The PDK used here is IHP SG13G2 with a modified .lib file: the timing, capacitance and power values were changed, while the .lef, .gds and wire RC files are unchanged. All results below are for the modified .lib, and differ from what the original PDK gives.

**src/rtl/param_array_rr_mux.sv**
```systemverilog
// -----------------------------------------------------------------------------
// param_array_rr_mux
//   N-channel stream concentrator. A round-robin arbiter picks one valid input
//   channel per cycle and loads it into a single registered output stage with a
//   valid/ready handshake. Per-channel saturating grant counters count accepted
//   beats for debug/performance readout.
//
// Ports
//   clk        clock, rising edge
//   rst_n      asynchronous reset, active low
//   in_valid   [NCH]          per-channel valid
//   in_data    [NCH][DW]      per-channel payload
//   in_ready   [NCH]          per-channel ready (at most one high per cycle)
//   out_valid                 output register holds a beat
//   out_data   [DW]           payload of the held beat
//   out_ch     [IDW]          source channel of the held beat
//   out_ready                 downstream accept
//   clr_cnt                   synchronous clear of all grant counters
//   grant_cnt  [NCH][CW]      per-channel accepted-beat count, saturating
//
// Handshake: a beat moves across an interface on a rising edge where valid and
// ready are both high. Producers hold valid/data stable until ready; ready may
// depend combinationally on valid (in_ready also follows out_ready), while
// out_valid is purely registered.
// -----------------------------------------------------------------------------
module param_array_rr_mux #(
    parameter int NCH = 6,
    parameter int DW  = 8,
    parameter int CW  = 16,
    localparam int IDW = (NCH > 1) ? $clog2(NCH) : 1
) (
    input  logic           clk,
    input  logic           rst_n,
    input  logic           in_valid  [NCH],
    input  logic [DW-1:0]  in_data   [NCH],
    output logic           in_ready  [NCH],
    output logic           out_valid,
    output logic [DW-1:0]  out_data,
    output logic [IDW-1:0] out_ch,
    input  logic           out_ready,
    input  logic           clr_cnt,
    output logic [CW-1:0]  grant_cnt [NCH]
);

    typedef enum logic {
        EMPTY = 1'b0,
        FULL  = 1'b1
    } state_t;

    state_t         state;
    state_t         state_nxt;
    logic [IDW-1:0] ptr;
    logic [IDW-1:0] ptr_nxt;
    logic [IDW-1:0] grant;
    logic [IDW-1:0] hi_idx;
    logic [IDW-1:0] lo_idx;
    logic           hi_found;
    logic           any_valid;
    logic           load_en;
    logic           transfer;
    logic [DW-1:0]  sel_data;

    // The output register may take a new beat when it is empty or being drained.
    assign load_en   = (state == EMPTY) || out_ready;
    assign transfer  = load_en && any_valid;
    assign out_valid = (state == FULL);

    // Rotating priority without a modulo: the lowest valid index at or above
    // ptr wins; if there is none, the lowest valid index overall wins (wrap).
    // Descending loops leave the smallest matching index in hi_idx / lo_idx.
    always_comb begin
        hi_found  = 1'b0;
        hi_idx    = '0;
        any_valid = 1'b0;
        lo_idx    = '0;
        for (int i = NCH - 1; i >= 0; i--) begin
            if (in_valid[i]) begin
                any_valid = 1'b1;
                lo_idx    = IDW'(i);
                if (IDW'(i) >= ptr) begin
                    hi_found = 1'b1;
                    hi_idx   = IDW'(i);
                end
            end
        end
        grant = hi_found ? hi_idx : lo_idx;
    end

    always_comb begin
        sel_data = '0;
        for (int i = 0; i < NCH; i++) begin
            in_ready[i] = load_en && (grant == IDW'(i)) && in_valid[i];
            if (grant == IDW'(i)) begin
                sel_data = in_data[i];
            end
        end
    end

    // Pointer moves to the channel after the winner, wrapping explicitly so a
    // non-power-of-two NCH never leaves ptr at an unused code.
    always_comb begin
        ptr_nxt = ptr;
        if (transfer) begin
            if (grant == IDW'(NCH - 1)) begin
                ptr_nxt = '0;
            end else begin
                ptr_nxt = grant + IDW'(1);
            end
        end
    end

    always_comb begin
        state_nxt = state;
        if (load_en) begin
            state_nxt = any_valid ? FULL : EMPTY;
        end
    end

    always_ff @(posedge clk or negedge rst_n) begin
        if (!rst_n) begin
            state    <= EMPTY;
            ptr      <= '0;
            out_data <= '0;
            out_ch   <= '0;
        end else begin
            state <= state_nxt;
            ptr   <= ptr_nxt;
            if (transfer) begin
                out_data <= sel_data;
                out_ch   <= grant;
            end
        end
    end

    // Clear has priority over a same-cycle increment; increments stop at all-ones.
    always_ff @(posedge clk or negedge rst_n) begin
        if (!rst_n) begin
            for (int i = 0; i < NCH; i++) begin
                grant_cnt[i] <= '0;
            end
        end else begin
            for (int i = 0; i < NCH; i++) begin
                if (clr_cnt) begin
                    grant_cnt[i] <= '0;
                end else if (transfer && (grant == IDW'(i)) &&
                             (grant_cnt[i] != {CW{1'b1}})) begin
                    grant_cnt[i] <= grant_cnt[i] + CW'(1);
                end
            end
        end
    end

endmodule

```
**config.mk**
```make
export PLATFORM = ihp-sg13g2
export DESIGN_NAME = param_array_rr_mux
export DESIGN_NICKNAME = d
export VERILOG_FILES = /design/src/rtl/param_array_rr_mux.sv
export SDC_FILE = /design/constraint.sdc
export NUM_CORES = 1
export LEC_CHECK = 0
export BUFFER_PORTS_ARGS = -buffer_cell sg13g2_buf_2
export CAP_MARGIN = 20
export CORE_ASPECT_RATIO = 0.7
export CORE_MARGIN = 24
export CORE_UTILIZATION = 59
export CTS_CLUSTER_DIAMETER = 50
export DETAILED_ROUTE_END_ITERATION = 10
export GPL_ROUTABILITY_DRIVEN = 0
export LIB_FILES = /design/modified/sg13g2_stdcell_typ_1p20V_25C.lib
export PLACE_DENSITY_LB_ADDON = 0.3
export SLEW_MARGIN = 25
export SYNTH_ARGS = -nofsm -noshare
export SYNTH_HDL_FRONTEND = slang
export SYNTH_SLANG_ARGS = --single-unit
```
**constraint.sdc**
```tcl
create_clock -name clk -period 2.02 [get_ports clk]
set_clock_uncertainty 0.05 [all_clocks]
set_input_delay 0.101 -clock clk [delete_from_list [all_inputs] [get_ports clk]]
set_output_delay 0.101 -clock clk [all_outputs]
set_load 0.01 [all_outputs]
```
**ihp-sg13g2_excerpts/config.mk**
```make
# From ihp-sg13g2/config.mk (excerpt)
# The design's config.mk overrides what is set with ?=.
export DONT_USE_CELLS += \
sg13g2_lgcp_1 \
sg13g2_sighold \
sg13g2_slgcp_1 \
sg13g2_dfrbp_2
export MIN_ROUTING_LAYER    ?= Metal2
export MAX_ROUTING_LAYER    ?= Metal5
```
**ihp-sg13g2_excerpts/tech.lef**
```lef
# From ihp-sg13g2/lef/sg13g2_tech.lef (excerpt)
LAYER Metal1
  TYPE ROUTING ;
  DIRECTION HORIZONTAL ;
  PITCH 0.42 ;
  WIDTH 0.16 ;
END Metal1
LAYER Metal2
  TYPE ROUTING ;
  DIRECTION VERTICAL ;
  PITCH 0.48 ;
  WIDTH 0.20 ;
END Metal2
LAYER Metal3
  TYPE ROUTING ;
  DIRECTION HORIZONTAL ;
  PITCH 0.42 ;
  WIDTH 0.20 ;
END Metal3
LAYER Metal4
  TYPE ROUTING ;
  DIRECTION VERTICAL ;
  PITCH 0.48 ;
  WIDTH 0.20 ;
END Metal4
LAYER Metal5
  TYPE ROUTING ;
  DIRECTION HORIZONTAL ;
  PITCH 0.42 ;
  WIDTH 0.20 ;
END Metal5
# From ihp-sg13g2/lef/sg13g2_stdcell.lef (excerpt)
SITE CoreSite
  CLASS CORE ;
  SIZE 0.48 BY 3.78 ;
END CoreSite
```
**ihp-sg13g2_excerpts/setRC.tcl**
```tcl
# From ihp-sg13g2/setRC.tcl (excerpt)
# kohm/um and pF/um, for estimates until the routed wires are extracted.
set_layer_rc -layer Metal2 -resistance 2.53519E-03 -capacitance 1.69121E-04
set_layer_rc -layer Metal3 -resistance 1.54329E-03 -capacitance 1.82832E-04
set_layer_rc -layer Metal4 -resistance 6.31424E-04 -capacitance 1.66454E-04
set_layer_rc -layer Metal5 -resistance 6.84051E-04 -capacitance 8.57431E-05
set_wire_rc -signal -resistance 2.07259E-03 -capacitance 1.73072E-04
set_wire_rc -clock -resistance 2.48603E-03 -capacitance 1.44812E-04
```
**ihp-sg13g2_excerpts/modified/cells.lib**
```liberty
/* modified .lib: these are not the original PDK's values */
/* An excerpt, not the whole library; the values are the modified ones that the flow read. Cells:
   for some kinds of gate, the type with the most instances after synthesis of run 1. Some cells of
   the worst setup path after synthesis of run 1 are included. Some of that path's arcs have their
   delay table, with only the index points near the path's slews and loads. The other tables are
   samples, cut to their first index points. Other cells, attributes and tables are omitted. */
/* /design/modified/sg13g2_stdcell_typ_1p20V_25C.lib (modified) */
library (sg13g2_stdcell_typ_1p20V_25C) {
  delay_model : table_lookup;
  capacitive_load_unit (1,pf);
  leakage_power_unit : "1pW";
  time_unit : "1ns";
  voltage_unit : "1V";
  input_threshold_pct_fall : 50;
  input_threshold_pct_rise : 50;
  nom_voltage : 1.2;
  output_threshold_pct_fall : 50;
  output_threshold_pct_rise : 50;
  slew_lower_threshold_pct_fall : 20;
  slew_lower_threshold_pct_rise : 20;
  slew_upper_threshold_pct_fall : 80;
  slew_upper_threshold_pct_rise : 80;
  power_lut_template (POWER_7x7ds1) {
    variable_1 : input_transition_time;
    variable_2 : total_output_net_capacitance;
  }
  lu_table_template (TIMING_DELAY_7x7ds1) {
    variable_1 : input_net_transition;
    variable_2 : total_output_net_capacitance;
  }
  power_lut_template (passive_POWER_7x1ds1) {
    variable_1 : input_transition_time;
  }
  cell (sg13g2_a21oi_1) {
    area : 9.072;
    cell_leakage_power : 84.713;
    pin (Y) {
      direction : "output";
      function : "!((A1*A2)+B1)";
      max_capacitance : 0.3;
      timing () {
        related_pin : "A2";
        timing_sense : negative_unate;
        timing_type : combinational;
        cell_rise (TIMING_DELAY_7x7ds1) {
          index_1 ("0.0186, 0.0966");
          index_2 ("0.001, 0.0234");
          values ( \
            "0.0384618, 0.130516", \
            "0.0581871, 0.153746" \
          );
        }
      }
    }
    pin (A1) {
      direction : "input";
      capacitance : 0.0022303;
    }
    pin (A2) {
      direction : "input";
      capacitance : 0.00225662;
    }
    pin (B1) {
      direction : "input";
      capacitance : 0.00212993;
    }
  }
  cell (sg13g2_and2_1) {
    area : 9.072;
    cell_leakage_power : 115.592;
    pin (X) {
      direction : "output";
      function : "(A*B)";
      max_capacitance : 0.3;
    }
    pin (A) {
      direction : "input";
      capacitance : 0.00190692;
    }
    pin (B) {
      direction : "input";
      capacitance : 0.00190209;
    }
  }
  cell (sg13g2_and4_1) {
    area : 14.5152;
    pin (X) {
      direction : "output";
      function : "(A*B*C*D)";
      max_capacitance : 0.3;
      timing () {
        related_pin : "A";
        timing_sense : positive_unate;
        timing_type : combinational;
        cell_rise (TIMING_DELAY_7x7ds1) {
          index_1 ("0.0186, 0.0966, 0.174");
          index_2 ("0.001, 0.0234");
          values ( \
            "0.0830616, 0.143555", \
            "0.105018, 0.166011", \
            "0.12295, 0.184613" \
          );
        }
      }
    }
    pin (A) {
      direction : "input";
      capacitance : 0.00177733;
    }
    pin (B) {
      direction : "input";
      capacitance : 0.00187184;
    }
    pin (C) {
      direction : "input";
      capacitance : 0.00186839;
    }
    pin (D) {
      direction : "input";
      capacitance : 0.00187436;
    }
  }
  cell (sg13g2_buf_1) {
    area : 7.2576;
    cell_leakage_power : 101.492;
    pin (X) {
      direction : "output";
      function : "A";
      max_capacitance : 0.3;
      timing () {
        related_pin : "A";
        timing_sense : positive_unate;
        timing_type : combinational;
        cell_rise (TIMING_DELAY_7x7ds1) {
          index_1 ("0.0186, 0.0966, 0.174");
          index_2 ("0.001, 0.0234");
          values ( \
            "0.0357846, 0.0830268", \
            "0.0597415, 0.107444", \
            "0.0747274, 0.122961" \
          );
        }
      }
    }
    pin (A) {
      direction : "input";
      capacitance : 0.00185598;
    }
  }
  cell (sg13g2_dfrbpq_1) {
    area : 48.9888;
    cell_leakage_power : 290.994;
    pin (Q) {
      direction : "output";
      function : "IQ";
      max_capacitance : 0.3;
      timing () {
        related_pin : "CLK";
        timing_sense : non_unate;
        timing_type : rising_edge;
        cell_rise (TIMING_DELAY_7x7ds1) {
          index_1 ("0.0186, 0.0966");
          index_2 ("0.001, 0.0234");
          values ( \
            "0.129739, 0.183891", \
            "0.160923, 0.215553" \
          );
        }
      }
    }
    pin (CLK) {
      direction : "input";
      capacitance : 0.00243732;
      internal_power () {
        rise_power (passive_POWER_7x1ds1) {
          index_1 ("0.0186, 0.0966");
          values ( \
            "0.00916884, 0.00884821" \
          );
        }
      }
    }
    pin (D) {
      direction : "input";
      capacitance : 0.00124927;
    }
    pin (RESET_B) {
      direction : "input";
      capacitance : 0.00447626;
    }
    ff (IQ,IQN) {
      clear : "RESET_B'";
      clocked_on : "CLK";
      next_state : "D";
    }
  }
  cell (sg13g2_inv_1) {
    area : 5.4432;
    cell_leakage_power : 57.9629;
    pin (Y) {
      direction : "output";
      function : "!(A)";
      max_capacitance : 0.3;
      timing () {
        related_pin : "A";
        timing_sense : negative_unate;
        timing_type : combinational;
        cell_rise (TIMING_DELAY_7x7ds1) {
          index_1 ("0.0186, 0.0966, 0.174");
          index_2 ("0.001, 0.0234, 0.039");
          values ( \
            "0.0228268, 0.0942356, 0.142232", \
            "0.0442151, 0.141391, 0.1913", \
            "0.0548998, 0.178743, 0.234473" \
          );
        }
      }
    }
    pin (A) {
      direction : "input";
      capacitance : 0.00260938;
    }
  }
  cell (sg13g2_mux2_1) {
    area : 18.144;
    cell_leakage_power : 179.827;
    pin (X) {
      direction : "output";
      function : "(!S*A0)+(S*A1)";
      max_capacitance : 0.3;
      timing () {
        related_pin : "A0";
        timing_sense : positive_unate;
        timing_type : combinational;
        cell_rise (TIMING_DELAY_7x7ds1) {
          index_1 ("0.0186, 0.0966");
          index_2 ("0.001, 0.0234");
          values ( \
            "0.0583219, 0.110455", \
            "0.0845385, 0.136917" \
          );
        }
      }
    }
    pin (A0) {
      direction : "input";
      capacitance : 0.00236347;
    }
    pin (A1) {
      direction : "input";
      capacitance : 0.00245192;
    }
    pin (S) {
      direction : "input";
      capacitance : 0.00429276;
    }
  }
  cell (sg13g2_nand2b_1) {
    area : 9.072;
    pin (Y) {
      direction : "output";
      function : "!(!A_N*B)";
      max_capacitance : 0.3;
      timing () {
        related_pin : "A_N";
        timing_sense : positive_unate;
        timing_type : combinational;
        cell_rise (TIMING_DELAY_7x7ds1) {
          index_1 ("0.0186, 0.0966");
          index_2 ("0.001, 0.0234");
          values ( \
            "0.0442764, 0.0999286", \
            "0.0726249, 0.128762" \
          );
        }
      }
    }
    pin (A_N) {
      direction : "input";
      capacitance : 0.00192827;
    }
    pin (B) {
      direction : "input";
      capacitance : 0.00260182;
    }
  }
  cell (sg13g2_nand3_1) {
    area : 9.072;
    cell_leakage_power : 79.3382;
    pin (Y) {
      direction : "output";
      function : "!(A*B*C)";
      max_capacitance : 0.3;
    }
    pin (A) {
      direction : "input";
      capacitance : 0.0024766;
    }
    pin (B) {
      direction : "input";
      capacitance : 0.00258816;
    }
    pin (C) {
      direction : "input";
      capacitance : 0.00256209;
    }
  }
  cell (sg13g2_nor2_1) {
    area : 7.2576;
    cell_leakage_power : 88.7281;
    pin (Y) {
      direction : "output";
      function : "!(A+B)";
      max_capacitance : 0.3;
      internal_power () {
        related_pin : "B";
        rise_power (POWER_7x7ds1) {
          index_1 ("0.0186, 0.0966, 0.174");
          index_2 ("0.001, 0.0234");
          values ( \
            "0.0029629, 0.00351708", \
            "0.00285225, 0.00318111", \
            "0.00305664, 0.00315177" \
          );
        }
      }
    }
    pin (A) {
      direction : "input";
      capacitance : 0.00301027;
    }
    pin (B) {
      direction : "input";
      capacitance : 0.00288987;
    }
  }
  cell (sg13g2_nor3_1) {
    area : 9.072;
    pin (Y) {
      direction : "output";
      function : "!(A+B+C)";
      max_capacitance : 0.3;
      timing () {
        related_pin : "C";
        timing_sense : negative_unate;
        timing_type : combinational;
        cell_rise (TIMING_DELAY_7x7ds1) {
          index_1 ("0.0186, 0.0966, 0.174");
          index_2 ("0.001, 0.0234, 0.039");
          values ( \
            "0.0571688, 0.266139, 0.408218", \
            "0.0831251, 0.296733, 0.439369", \
            "0.100254, 0.328273, 0.470583" \
          );
        }
      }
    }
    pin (A) {
      direction : "input";
      capacitance : 0.00298087;
    }
    pin (B) {
      direction : "input";
      capacitance : 0.00299204;
    }
    pin (C) {
      direction : "input";
      capacitance : 0.00286977;
    }
  }
  cell (sg13g2_o21ai_1) {
    area : 9.072;
    cell_leakage_power : 83.5824;
    pin (Y) {
      direction : "output";
      function : "!((A1+A2)*B1)";
      max_capacitance : 0.3;
      timing () {
        related_pin : "A1";
        timing_sense : negative_unate;
        timing_type : combinational;
        cell_rise (TIMING_DELAY_7x7ds1) {
          index_1 ("0.0186, 0.0966");
          index_2 ("0.001, 0.0234");
          values ( \
            "0.0574837, 0.192319", \
            "0.0819995, 0.220188" \
          );
        }
      }
    }
    pin (A1) {
      direction : "input";
      capacitance : 0.00310183;
    }
    pin (A2) {
      direction : "input";
      capacitance : 0.00307335;
    }
    pin (B1) {
      direction : "input";
      capacitance : 0.00295286;
    }
  }
  cell (sg13g2_or3_1) {
    area : 12.7008;
    cell_leakage_power : 86.5653;
    pin (X) {
      direction : "output";
      function : "(A+B+C)";
      max_capacitance : 0.3;
      timing () {
        related_pin : "A";
        timing_sense : positive_unate;
        timing_type : combinational;
        cell_rise (TIMING_DELAY_7x7ds1) {
          index_1 ("0.0186, 0.0966");
          index_2 ("0.001, 0.0234, 0.039");
          values ( \
            "0.0574552, 0.117655, 0.156557", \
            "0.0938434, 0.154395, 0.193261" \
          );
        }
      }
    }
    pin (A) {
      direction : "input";
      capacitance : 0.00210133;
    }
    pin (B) {
      direction : "input";
      capacitance : 0.00204738;
    }
    pin (C) {
      direction : "input";
      capacitance : 0.00194649;
    }
  }
  cell (sg13g2_xor2_1) {
    area : 14.5152;
    cell_leakage_power : 146.005;
    pin (X) {
      direction : "output";
      function : "(A^B)";
      max_capacitance : 0.3;
      timing () {
        related_pin : "A";
        timing_sense : non_unate;
        timing_type : combinational;
        cell_rise (TIMING_DELAY_7x7ds1) {
          index_1 ("0.0186, 0.0966, 0.174");
          index_2 ("0.001, 0.0234");
          values ( \
            "0.0581389, 0.18876", \
            "0.0864662, 0.221529", \
            "0.103801, 0.249114" \
          );
        }
      }
      internal_power () {
        related_pin : "B";
        rise_power (POWER_7x7ds1) {
          index_1 ("0.0186, 0.0966");
          index_2 ("0.001, 0.0234, 0.039");
          values ( \
            "0.010316, 0.00970811, 0.00939386", \
            "0.00930428, 0.00922369, 0.00902066" \
          );
        }
      }
    }
    pin (A) {
      direction : "input";
      capacitance : 0.00557291;
    }
    pin (B) {
      direction : "input";
      capacitance : 0.00498154;
    }
  }
}
```
(results with the modified .lib)
# == Yosys cells after proc, flatten, opt, wreduce, memory -nomap -nowiden ==
# Index checks and enable logic that the tools add are counted.
# totals
romBits,0
memories,0
out_inout_bits,114
regBits,111
latch_bits,0
elab_cells,125
ram_bits,0
# op_classes
n_bitwise,1
addsub,7
n_reduce_logical,33
n_shift,0
multipliers,0
n_eq_ne,11
div_mod_pow,0
mux,57
magnitude_cmp,6
# ops
op,count
two-way mux 16 bit,12
"adder 16 x 1 -> 16 bit, second input constant",6
"!= test 16 bit, second input constant",6
two-way mux 3 bit,20
two-way mux 8 bit,6
logical AND 1 bit,25
two-way mux 1 bit,19
nonzero test 2 bit,6
"equality test 3 x 2 -> 1 bit, second input constant",2
"equality test 3 bit, second input constant",2
">= comparator 1 x 3 -> 1 bit, first input constant",2
">= comparator 2 x 3 -> 1 bit, first input constant",2
">= comparator 3 bit, first input constant",2
"adder 3 x 1 -> 3 bit, second input constant",1
"equality test 3 x 1 -> 1 bit, second input constant",1
logical NOT 3 bit,1
logical OR 1 bit,1
NOT 1 bit,1

# == Depth between registers and ports, before layout ==
# Gate-level depths: netlist of run 1.
# logic_depth
word_depth,21
depth_mapped,13
ltp_nobuf,7

# == Worst setup path before layout of run 1 ==
# No wires, ideal clock.
# synth_path
path_kind,reg2reg
start,register ptr[0]
end,register grant_cnt[70] (netlist bit)
synth_period_minus_slack_ns,1.151
path_slack_ns,0.869
t_required_ns,1.871
arrival_ns,1.002
path_stages_with_launch,13
cell_sequence,dfrbpq_1 buf_8 nand2b_1 a21o_1 buf_4 and4_1 buf_1 a21oi_1 buf_4 buf_4 nor3_1 nand4_1 a21oi_1
# synth_between
elab_chain_len,18
word_cells_on_any_way,35
# synth_rtl
element,line_no,rtl
from (decl),52,logic [IDW-1:0] ptr;
from (signal assigned),127,ptr <= ptr_nxt;
>= comparator 3 bit,80,if (IDW'(i) >= ptr) begin
two-way mux 3 bit or two-way mux 1 bit (tied branches),80,
two-way mux 3 bit or two-way mux 1 bit (tied branches),77,if (in_valid[i]) begin
two-way mux 3 bit or two-way mux 1 bit (tied branches),80,
two-way mux 3 bit or two-way mux 1 bit (tied branches),77,
two-way mux 3 bit or two-way mux 1 bit (tied branches),80,
two-way mux 3 bit or two-way mux 1 bit (tied branches),77,
two-way mux 3 bit or two-way mux 1 bit (tied branches),80,
two-way mux 3 bit or two-way mux 1 bit (tied branches),77,
two-way mux 3 bit or two-way mux 1 bit (tied branches),80,
two-way mux 3 bit or two-way mux 1 bit (tied branches),77,
two-way mux 3 bit or two-way mux 1 bit (tied branches),80,
two-way mux 3 bit or two-way mux 1 bit (tied branches),77,
two-way mux 3 bit *,86,grant = hi_found ? hi_idx : lo_idx;
equality test 3 x 1 -> 1 bit *,145,end else if (transfer && (grant == IDW'(i)) &&
logical AND 1 bit * (2 in a row),145,
nonzero test 2 bit (no line) *,n/a,
"to (signal, indexed assignment)",147,grant_cnt[i] <= grant_cnt[i] + CW'(1);
to (decl),42,output logic [CW-1:0] grant_cnt [NCH]
# Every way passes the cells marked *; elsewhere a longest branch is shown, timed or not.
# A chain may end at the register's enable or synchronous reset.

# == Final worst setup path of run 1 ==
# layout_path
start,register ptr[0]
end,register grant_cnt[72] (netlist bit)
# The elaborated chain is that of the path after synthesis.

# == The excerpt's cells in the synthesized netlist of run 1 ==
# synth_cells_by_type
cell_type,count,total_area_um2
dfrbpq_1,111,5437.8
nor2_1,87,631.4
buf_1,49,355.6
nand3_1,44,399.2
xor2_1,39,566.1
a21oi_1,29,263.1
and2_1,26,235.9
o21ai_1,23,208.7
inv_1,21,114.3
and4_1,19,275.8
mux2_1,12,217.7
or3_1,9,114.3
nand2b_1,7,63.5
nor3_1,6,54.4
types not in the excerpt (17),231,2683.0
total,713,11620.7

# == Slew, load and delay along the worst setup path after synthesis of run 1 ==
# No wires, ideal clock.
# synth_path_start
path_kind,reg2reg
launch_clock_arrival_ns,0.0000
# synth_arcs
cell_type,pins,edges,input_slew_ns,output_load_pF,arc_delay_ns
dfrbpq_1,CLK->Q,rise->rise,0.0000,0.0071,0.1371
buf_8,A->X,rise->rise,0.0338,0.0140,0.0492
nand2b_1,A_N->Y,rise->rise,0.0153,0.0070,0.0581
a21o_1,A2->X,rise->rise,0.0348,0.0032,0.0689
buf_4,A->X,rise->rise,0.0207,0.0172,0.0613
and4_1,A->X,rise->rise,0.0249,0.0019,0.0872
buf_1,A->X,rise->rise,0.0254,0.0085,0.0537
a21oi_1,B1->Y,rise->fall,0.0323,0.0029,0.0216
buf_4,A->X,fall->fall,0.0389,0.0296,0.0663
buf_4,A->X,fall->fall,0.0272,0.0262,0.0605
nor3_1,C->Y,fall->rise,0.0252,0.0127,0.1687
nand4_1,C->Y,rise->fall,0.2048,0.0022,0.1178
a21oi_1,A2->Y,fall->rise,0.0678,0.0012,0.0519
# synth_path_end
arrival_ns,1.0025
t_required_ns,1.8712
path_slack_ns,0.8687

(results with the modified .lib)
==> impl_metrics.csv, run 1 <==
group,metric,value,unit
routing,wl_per_cell,29.2,um
power_and_ir_drop,p_leak,426,nW
timing,slew_viol_final,0,
clock_tree,clk_path_buf_depth,2,
floorplan,dieWidth,216,um
synth,syn_avg_cell_area,16.3,um^2
floorplan,io_pins,172,
routing,drtIter0Drc,379,
timing,rsz0062_at_grt,"false",
global_routing,grt_pass1_vias,6020,
run_status,violations,"fanout limit",
layout,finalNonFillerCells,900,
synth,synthCells,713,
setup_path,worstPathMaxFanout,8,
synth,yosysSeqAreaShare,46.8,%
synth,ys_ff_latch,111,
routing,vias,5903,
routing,routed_wl,26200,um
global_routing,antenna_found_initial,0,
clock_tree,cts_tree,"built",
routing,dr_wl_metal4,1010,um
timing,hold_viol,0,
timing,tightest_slew,0.369,ns
power_and_ir_drop,power_frac_clock,32.5,%
synth,yosys.area.top_type,"dfrbpq_1",
setup_path,cp.required,2.05,ns
hold_path,worst_hold_path.num_cells,3,
timing,relSlewSlack,85.3,%
layout,area_growth,18.8,%
clock_tree,path_clk_slew,0.02,ns
layout,drive_gt1_share,21.7,%
routing,drc_errors,0,
clock_tree,clk_latency,0.19,ns
power_and_ir_drop,seqPwrFrac,46.5,%
synth,yosys_warnings,1,
setup_path,worst_setup_path_start_kind,"flop",
power_and_ir_drop,pwr-share-comb,21.0,%
floorplan,rows,30,
timing,fanout_violations,1,
setup_path,worstPathArrival,1.56,ns
global_routing,grt_max_degree,17,
placement,io_buffers,171,
synth,yosysUniqueCellTypes,31,
routing,wl_metal2,12900,um
routing,wl_metal3,12400,um
setup_path,path_class,"reg2reg",
floorplan,initial_core_util,61.2,%
floorplan,dieHeight,165,um
synth,syn_area,11600,um^2
synth,synthesis.nets,771,
power_and_ir_drop,internal-power,4.54,mW
placement,placedCellCount,880,
synth,synth.top_cell.area_share,46.8,%
synth,synthFlopType,"dfrbpq_1",
clock_tree,cts_made_buffers,17,
layout,layout.nets,959,
timing,max_freq,0.655,GHz
clock_tree,cts_sinks,111,
floorplan,dieArea,35700,um^2
layout,n_antenna_cell,0,
timing,setup_viol,0,
clock_tree,cts_setup_buffers,0,
clock_tree,h-tree-depth,4,
routing,drtAntennaViolNets,0,
routing,viasPerCell,6.56,
setup_path,cp-end-kind,"flop",
power_and_ir_drop,p_sw_share,22.9,%
timing,min_period,1.53,ns
global_routing,grt_first_pass_wirelength,40700,um
floorplan,core-area,19000,um^2
run_status,outcome,"finished, violations left",
floorplan,tapCellCount,0,
routing,firstDrtPassIters,4,
global_routing,grt-ovfl-total,0,
timing,finalCritPeriodShare,75.6,%
run,drv_cap,0,
hold_path,hold_class,"in2reg",
global_routing,grt_usage,9.85,%
synth,synth_area_leaders,"dfrbpq_1, nor2_1, xor2_1",
timing,timing.setup.tns,0,ns
power_and_ir_drop,peakVddDrop,8.47,mV
clock_tree,cts_root_buf,"buf_8",
setup_path,reg2reg_depth,8,
power_and_ir_drop,switchingPower,1.35,mW
placement,dpl.hpwl,21200,um
power_and_ir_drop,power.density,426,nW/um^2
==> area by class of cell <==
type	instances	area (um^2)
multi-input cells	512	5440
clock buffers	17	749
fillers	861	5190
flip-flops and latches	111	5440
clock inverters	1	5.44
repair buffers	238	2060
inverters	21	114
==> routing by layer <==
| metal | track usage, % | vias up | part of all wire [%] |
|---|---|---|---|
| Metal5 | 0 | - | 0 |
| Metal4 | 0.267 | 0 | 3.8 |
| Metal3 | 16.2 | 187 | 47 |
| Metal2 | 23.9 | 2761 | 49 |
| Metal1 | - | 2955 | - |
==> power by group through the flow <==
stage	Sequential [mW]	Combinational, mW	Clock, mW
global placement	2.74	1.18	0
detailed placement	2.75	1.22	0
finish	2.74	1.24	1.91
CTS	2.73	1.23	1.94
floorplan	2.75	0.904	0
global route	2.75	1.36	2.02
==> worst max-delay path, stage by stage (launching register included) <==
cell and delay [ns]:
dfrbpq_1 0.18, nand2b_1 0.10, a21o_1 0.14, and4_1 0.15, a21o_1 0.12, buf_1 0.15, nand4_1 0.30, or3_1 0.18
a21oi_1 0.05
==> layout by cell type, fill, tap and decap left out <==
cell type	Yosys	final
nand3b_1	3	3
dfrbpq_1	111	111
nand4_1	37	37
a21oi_1	29	29
buf_2	9	173
o21ai_1	23	23
nor3_2	1	1
buf_1	49	63
nor4_1	24	24
nand2_1	39	39
dlygate4sd3_1	0	2
mux4_1	1	1
nor4_2	4	4
or2_1	6	6
and2_1	26	26
buf_8	4	1
mux2_1	12	12
nor2_1	87	87
buf_16	0	16
nand3_1	44	44
a22oi_1	14	14
nor2b_1	14	14
nor3_1	6	6
nand2b_1	7	7
xnor2_1	30	30
a21o_1	12	12
and4_1	19	19
inv_1	21	22
xor2_1	39	39
or3_1	9	9
a221oi_1	15	15
and3_1	11	11
==> registers in the layout (all words and copies together), names as in the netlist <==
register and cells:
ptr 3, out_valid 1, out_data 8, grant_cnt 96, out_ch 3
==> what timing repair did <==
action                    in CTS  in global routing
hold buffers                   1                  1
hold endpoints to repair       2                  1
resized for setup              0                  0
==> through the flow <==
| step | utilization (%) | worst slack (ns) | power, mW | hold slack (ns) | area (um^2) |
|---|---|---|---|---|---|
| floorplan | - | 0.869 | 3.65 | 0.132 | 11600 |
| global placement | 68.5 | 0.542 | 3.92 | 0.172 | 13000 |
| detailed placement | 68.5 | 0.528 | 3.97 | 0.184 | 13000 |
| CTS | 72.6 | 0.512 | 5.90 | 0.0125 | 13800 |
| global route | 72.7 | 0.365 | 6.12 | 0.0371 | 13800 |
| finish | 72.7 | 0.493 | 5.89 | 0.0509 | 13800 |
==> final timing paths <==
path	from	to	slack, ns
max	ptr[0]$_DFFE_PN0P_	grant_cnt[72]$_DFFE_PN0P_	0.49
min	in_data[22]	out_data[6]$_DFFE_PN0P_	0.05
max reg2reg	ptr[0]$_DFFE_PN0P_	grant_cnt[72]$_DFFE_PN0P_	0.49
min reg2reg	out_ch[2]$_DFFE_PN0P_	out_ch[2]$_DFFE_PN0P_	0.18
max in group asynchronous	rst_n	grant_cnt[8]$_DFFE_PN0P_	1.05
min in group asynchronous	rst_n	grant_cnt[58]$_DFFE_PN0P_	0.29
==> cells by family after synthesis <==
kind of cell | after synthesis | share of synthesized area (%)
and+or+nand+nor | 337 | 27.4
buffers and inverters | 90 | 6.43
AOI/OAI and AO/OA | 93 | 8.55
xor gates and xnor gates | 69 | 8.62
DFF | 111 | 46.8
muxes | 13 | 2.20
==> synthesized netlist by cell type (11+ instances only) <==
cell	number
a21o_1	12
a21oi_1	29
a221oi_1	15
a22oi_1	14
and2_1	26
and3_1	11
and4_1	19
buf_1	49
dfrbpq_1	111
inv_1	21
mux2_1	12
nand2_1	39
nand3_1	44
nand4_1	37
nor2_1	87
nor2b_1	14
nor4_1	24
o21ai_1	23
xnor2_1	30
xor2_1	39
(Power assumes the default switching activity.)
==> inputs of run 2 (changes only) <==
CORE_UTILIZATION = 55   (was 59)
clock period = 1.5 ns   (was 2.02 ns; I/O delays follow)
(results with the modified .lib)
==> impl_metrics.csv, run 2 (synthesis results as in run 1) <==
group,metric,value,unit
power_and_ir_drop,power.density,575,nW/um^2
setup_path,cp-end-kind,"flop",
routing,firstDrtPassIters,4,
global_routing,grt_max_degree,17,
floorplan,rows,31,
layout,layout.nets,980,
power_and_ir_drop,switchingPower,1.87,mW
timing,timing.setup.tns,0,ns
placement,io_buffers,171,
routing,wl_per_cell,30.3,um
layout,regMostFlops,"grant_cnt",
timing,setup_viol,0,
layout,n_antenna_cell,0,
routing,drtAntennaViolNets,0,
clock_tree,cts_made_buffers,17,
placement,dp_slack,0.0708,ns
timing,finalCritPeriodShare,94.1,%
timing,fanout_violations,1,
clock_tree,h-tree-depth,4,
placement,dpl.hpwl,22400,um
timing,relSlewSlack,84.3,%
setup_path,crit_slowest_cell,"a221oi_1",
setup_path,worstPathArrival,1.45,ns
layout,drive_gt1_share,21.7,%
timing,max_freq,0.708,GHz
floorplan,dieArea,37600,um^2
timing,rsz0062_at_grt,"false",
floorplan,io_pins,172,
routing,drtIter0Drc,363,
clock_tree,clk_path_buf_depth,2,
setup_path,worstPathMaxFanout,8,
power_and_ir_drop,seqPwrFrac,45.8,%
global_routing,grt_pass1_vias,6069,
floorplan,dieHeight,170,um
power_and_ir_drop,p_sw_share,23.2,%
timing,tightest_slew,0.393,ns
clock_tree,cts_root_buf,"buf_8",
timing,worst_slack,0.0878,ns
layout,largest_registers,"grant_cnt x96, out_data x8",
run,drv_cap,0,
clock_tree,cts_tree,"built",
hold_path,hold_class,"in2reg",
global_routing,grt_usage,9.73,%
floorplan,core-area,20300,um^2
routing,drc_errors,0,
run_status,outcome,"finished, violations left",
run_status,violations,"fanout limit",
clock_tree,clk_latency,0.19,ns
floorplan,dieWidth,222,um
setup_path,crit_path_max_incr_delay,0.35,ns
global_routing,antenna_found_initial,0,
clock_tree,cts_sinks,111,
layout,largest_reg_flops,96,
floorplan,initial_core_util,57.2,%
routing,routed_wl,27900,um
global_routing,grt-ovfl-total,0,
timing,slew_viol_final,0,
global_routing,grt_first_pass_wirelength,42200,um
power_and_ir_drop,power_frac_clock,32.1,%
power_and_ir_drop,internal-power,6.17,mW
timing,hold_viol,0,
layout,area_growth,20.3,%
timing,min_period,1.41,ns
setup_path,path_class,"reg2reg",
clock_tree,path_clk_slew,0.02,ns
power_and_ir_drop,p_leak,514,nW
floorplan,tapCellCount,0,
routing,viasPerCell,6.47,
layout,finalNonFillerCells,921,
setup_path,worst_setup_path_start_kind,"flop",
setup_path,cp.required,1.53,ns
setup_path,path_cells,"nand2_1 > nand3_1 > a221oi_1 > buf_1 > nand4_1 > xor2_1 > nor2_1",
power_and_ir_drop,pwr-share-comb,22.1,%
routing,vias,5960,
layout,final_cell_mix,"buf_2, dfrbpq_1, nor2_1",
layout,layout_commonest_cell,"buf_2",
power_and_ir_drop,peakVddDrop,6.38,mV
placement,placedCellCount,895,
power_and_ir_drop,totalPowerFinal,8.04,mW
-- run 2: changes by cell type in the layout (fill, tap and decap cells not counted), sizes merged --
cell / before / now
buf: 253 / 274
-- run 2: repair_timing --
action                                  4_1_cts  5_1_grt
resized for setup                             0        2
endpoints found under the setup margin        0       15
setup buffers                                 0        6
endpoints found under the hold margin         1        0
hold buffers                                  2        0
-- run 2: power by group through the flow --
stage          combinational [mW]  sequential [mW]  clock (mW)
6_report                     1.78             3.68        2.58
5_1_grt                      1.94             3.70        2.71
3_5_place_dp                 1.70             3.70           0
3_3_place_gp                 1.64             3.68           0
4_1_cts                      1.71             3.68        2.60
2_1_floorplan                1.22             3.70           0
-- run 2: metrics by stage --
step	util (%)	hold slack [ns]	cell area, um^2
after global routing	68.8	0.00127	14000
after CTS	68.5	0.000351	13900
after detailed placement	64.6	0.180	13100
after floorplan	-	0.106	11600
after global placement	64.6	0.173	13100
final	68.8	0.0266	14000
-- run 2: worst paths after layout --
check / startpoint / endpoint / slack (ns) / cells past startpoint
max reg2reg: ptr[2]$_DFFE_PN0P_ / grant_cnt[20]$_DFFE_PN0P_ / 0.09 / 7
max in group asynchronous: rst_n / grant_cnt[28]$_DFFE_PN0P_ / 0.97 / 4
min in group asynchronous: rst_n / grant_cnt[40]$_DFFE_PN0P_ / 0.10 / 2
min reg2reg: out_data[6]$_DFFE_PN0P_ / out_data[6]$_DFFE_PN0P_ / 0.19 / 2
max: ptr[2]$_DFFE_PN0P_ / grant_cnt[20]$_DFFE_PN0P_ / 0.09 / 7
min: in_data[6] / out_data[6]$_DFFE_PN0P_ / 0.03 / 3
-- run 2: area by class of cell --
| cell class | count | area [um^2] |
|---|---|---|
| multi-input cells | 512 | 5450 |
| fillers | 963 | 6330 |
| inverters | 21 | 114 |
| repair buffers | 259 | 2220 |
| clock inverters | 1 | 5.44 |
| flip-flops and latches | 111 | 5440 |
| clock buffers | 17 | 749 |
-- run 2: routing by layer --
layer / global-route usage (%) / vias to the layer above / routed length, um
Metal4: 0.0706 / 0 / 756
Metal2: 23.0 / 2786 / 13800
Metal5: 0 / - / 0
Metal3: 16.5 / 181 / 13400
Metal1: - / 2993 / -
-- run 2: critical path: cells and delay by family (launching register included) --
family                    cells  cell delay, ns
and+or+nand+nor               4            0.42
xor gates and xnor gates      1            0.15
DFF                           1            0.17
AOI/OAI and AO/OA             1            0.35
buffers and inverters         1            0.17
==> inputs of run 3 (changes only) <==
CORE_ASPECT_RATIO = unset   (was 0.7)
(results with the modified .lib)
==> impl_metrics.csv, run 3 (synthesis results as in run 1) <==
group,metric,value,unit
layout,post-route-util,69.1,%
setup_path,path_class,"reg2reg",
clock_tree,cts_root_buf,"buf_8",
setup_path,worstPathArrival,1.44,ns
setup_path,cp-end-kind,"flop",
layout,largest_reg_flops,96,
clock_tree,clk_path_buf_depth,2,
placement,dpl.hpwl,21800,um
floorplan,core-area,20300,um^2
setup_path,crit_family,"simple AND/OR/NAND/NOR gates",
placement,dp_slack,0.125,ns
global_routing,grt_usage,9.32,%
timing,finalCritPeriodShare,93.6,%
floorplan,tapCellCount,0,
clock_tree,cts_made_buffers,17,
power_and_ir_drop,power.density,572,nW/um^2
global_routing,antenna_found_initial,0,
setup_path,cp_common_cell,"buf_1",
timing,max_freq,0.712,GHz
run_status,outcome,"finished, violations left",
routing,drc_errors,0,
global_routing,grt_pass1_vias,5938,
timing,worst_slack,0.0954,ns
routing,firstDrtPassIters,5,
routing,drtAntennaViolNets,0,
timing,tightest_slew,0.324,ns
timing,setup_viol,0,
setup_path,path_cells,"nand3b_1 > nand3_1 > and4_1 > a21oi_1 > buf_1 > buf_1 > nor4_1 > xnor2_1 > nor2_1",
routing,vias,5920,
layout,drive_gt1_share,22.0,%
layout,n_antenna_cell,0,
routing,drtIter0Drc,368,
routing,routed_wl,26900,um
layout,finalNonFillerCells,924,
setup_path,r2r_setup_slack,0.1,ns
setup_path,cp.required,1.53,ns
setup_path,reg2reg_depth,9,
global_routing,grt-ovfl-total,0,
hold_path,hold_class,"in2reg",
timing,slew_viol_final,0,
timing,min_period,1.40,ns
setup_path,worstPathMaxFanout,8,
placement,placedCellCount,900,
clock_tree,path_clk_slew,0.02,ns
floorplan,dieArea,37400,um^2
clock_tree,cts_sinks,111,
setup_path,worst_setup_path_start_kind,"flop",
layout,final_cell_mix,"buf_2, dfrbpq_1, nor2_1",
global_routing,grt_first_pass_wirelength,40500,um
routing,viasPerCell,6.41,
placement,io_buffers,171,
clock_tree,cts_tree,"built",
setup_path,r2r-start,"ptr[1]$_DFFE_PN0P_",
run,drv_cap,0,
timing,relSlewSlack,87.1,%
setup_path,critPathCapture,"grant_cnt[35]$_DFFE_PN0P_",
layout,area_growth,20.6,%
power_and_ir_drop,peakVddDrop,22.7,mV
clock_tree,h-tree-depth,4,
hold_path,worst_hold_path.num_cells,3,
global_routing,grt_max_degree,17,
floorplan,dieHeight,193,um
setup_path,reg2reg_to,"grant_cnt[35]$_DFFE_PN0P_",
floorplan,initial_core_util,57.3,%
floorplan,rows,37,
floorplan,dieWidth,193,um
clock_tree,clk_latency,0.18,ns
layout,regMostFlops,"grant_cnt",
power_and_ir_drop,p_leak,512,nW
setup_path,cp_num_buf_inv,2,
run_status,violations,"fanout limit",
layout,layout_commonest_cell,"buf_2",
setup_path,critical_path_depth,9,
setup_path,crit_start,"ptr[1]$_DFFE_PN0P_",
routing,wl_per_cell,29.2,um
timing,hold_viol,0,
floorplan,io_pins,172,
setup_path,crit_path_max_incr_delay,0.26,ns
layout,layout.nets,983,
setup_path,crit_slowest_cell,"nor4_1",
timing,fanout_violations,1,
layout,largest_registers,"grant_cnt x96, out_data x8",
[run 3: through the flow]
stage	power, mW	setup TNS, ns	hold slack, ns	instance area, um^2
3_3_place_gp	5.33	0	0.150	13200
6_report	8.02	0	0.0347	14000
2_1_floorplan	4.92	0	0.106	11600
4_1_cts	8.00	0	0.0184	14000
5_1_grt	8.31	-0.00376	0.0168	14000
3_5_place_dp	5.39	0	0.152	13200
[run 3: layer usage]
layer	track usage [%]	wire (um)	vias to the layer above
Metal1	-	-	3012
Metal2	23.4	14000	2748
Metal3	14.6	12000	158
Metal4	0.205	871	2
Metal5	0	0	-
[run 3: worst reg2reg max path, stage by stage, from the launching register on]
cell      delay (ns)
dfrbpq_1        0.19
nand3b_1        0.12
nand3_1         0.10
and4_1          0.16
a21oi_1         0.03
buf_1           0.11
buf_1           0.10
nor4_1          0.26
xnor2_1         0.15
nor2_1          0.05
[run 3: what timing repair did]
action	4_1_cts	5_1_grt
setup buffers	0	4
resized for setup	0	4
hold buffers	2	0
setup endpoints to repair	0	7
hold endpoints to repair	2	0
[run 3: cell type report]
class / instances / area [um^2]
multi-input combinational: 512 / 5470
clock inverter: 1 / 5.44
sequential: 111 / 5440
clock buffer: 17 / 749
timing repair buffer: 262 / 2240
inverter: 21 / 114
fill: 961 / 6260
[run 3: report_power, final]
group / total (mW) / switching (mW) / internal [mW]
combinational: 1.75 / 1.00 / 0.746
clock: 2.59 / 0.737 / 1.85
sequential: 3.68 / 0.103 / 3.58
[run 3: worst min path at each step]
stage | start | to
after floorplan | rst_n | grant_cnt[0]$_DFFE_PN0P_
after global placement | clr_cnt | grant_cnt[43]$_DFFE_PN0P_
after detailed placement | clr_cnt | grant_cnt[43]$_DFFE_PN0P_
after CTS | in_data[6] | out_data[6]$_DFFE_PN0P_
after global routing | in_data[6] | out_data[6]$_DFFE_PN0P_
final | in_data[6] | out_data[6]$_DFFE_PN0P_
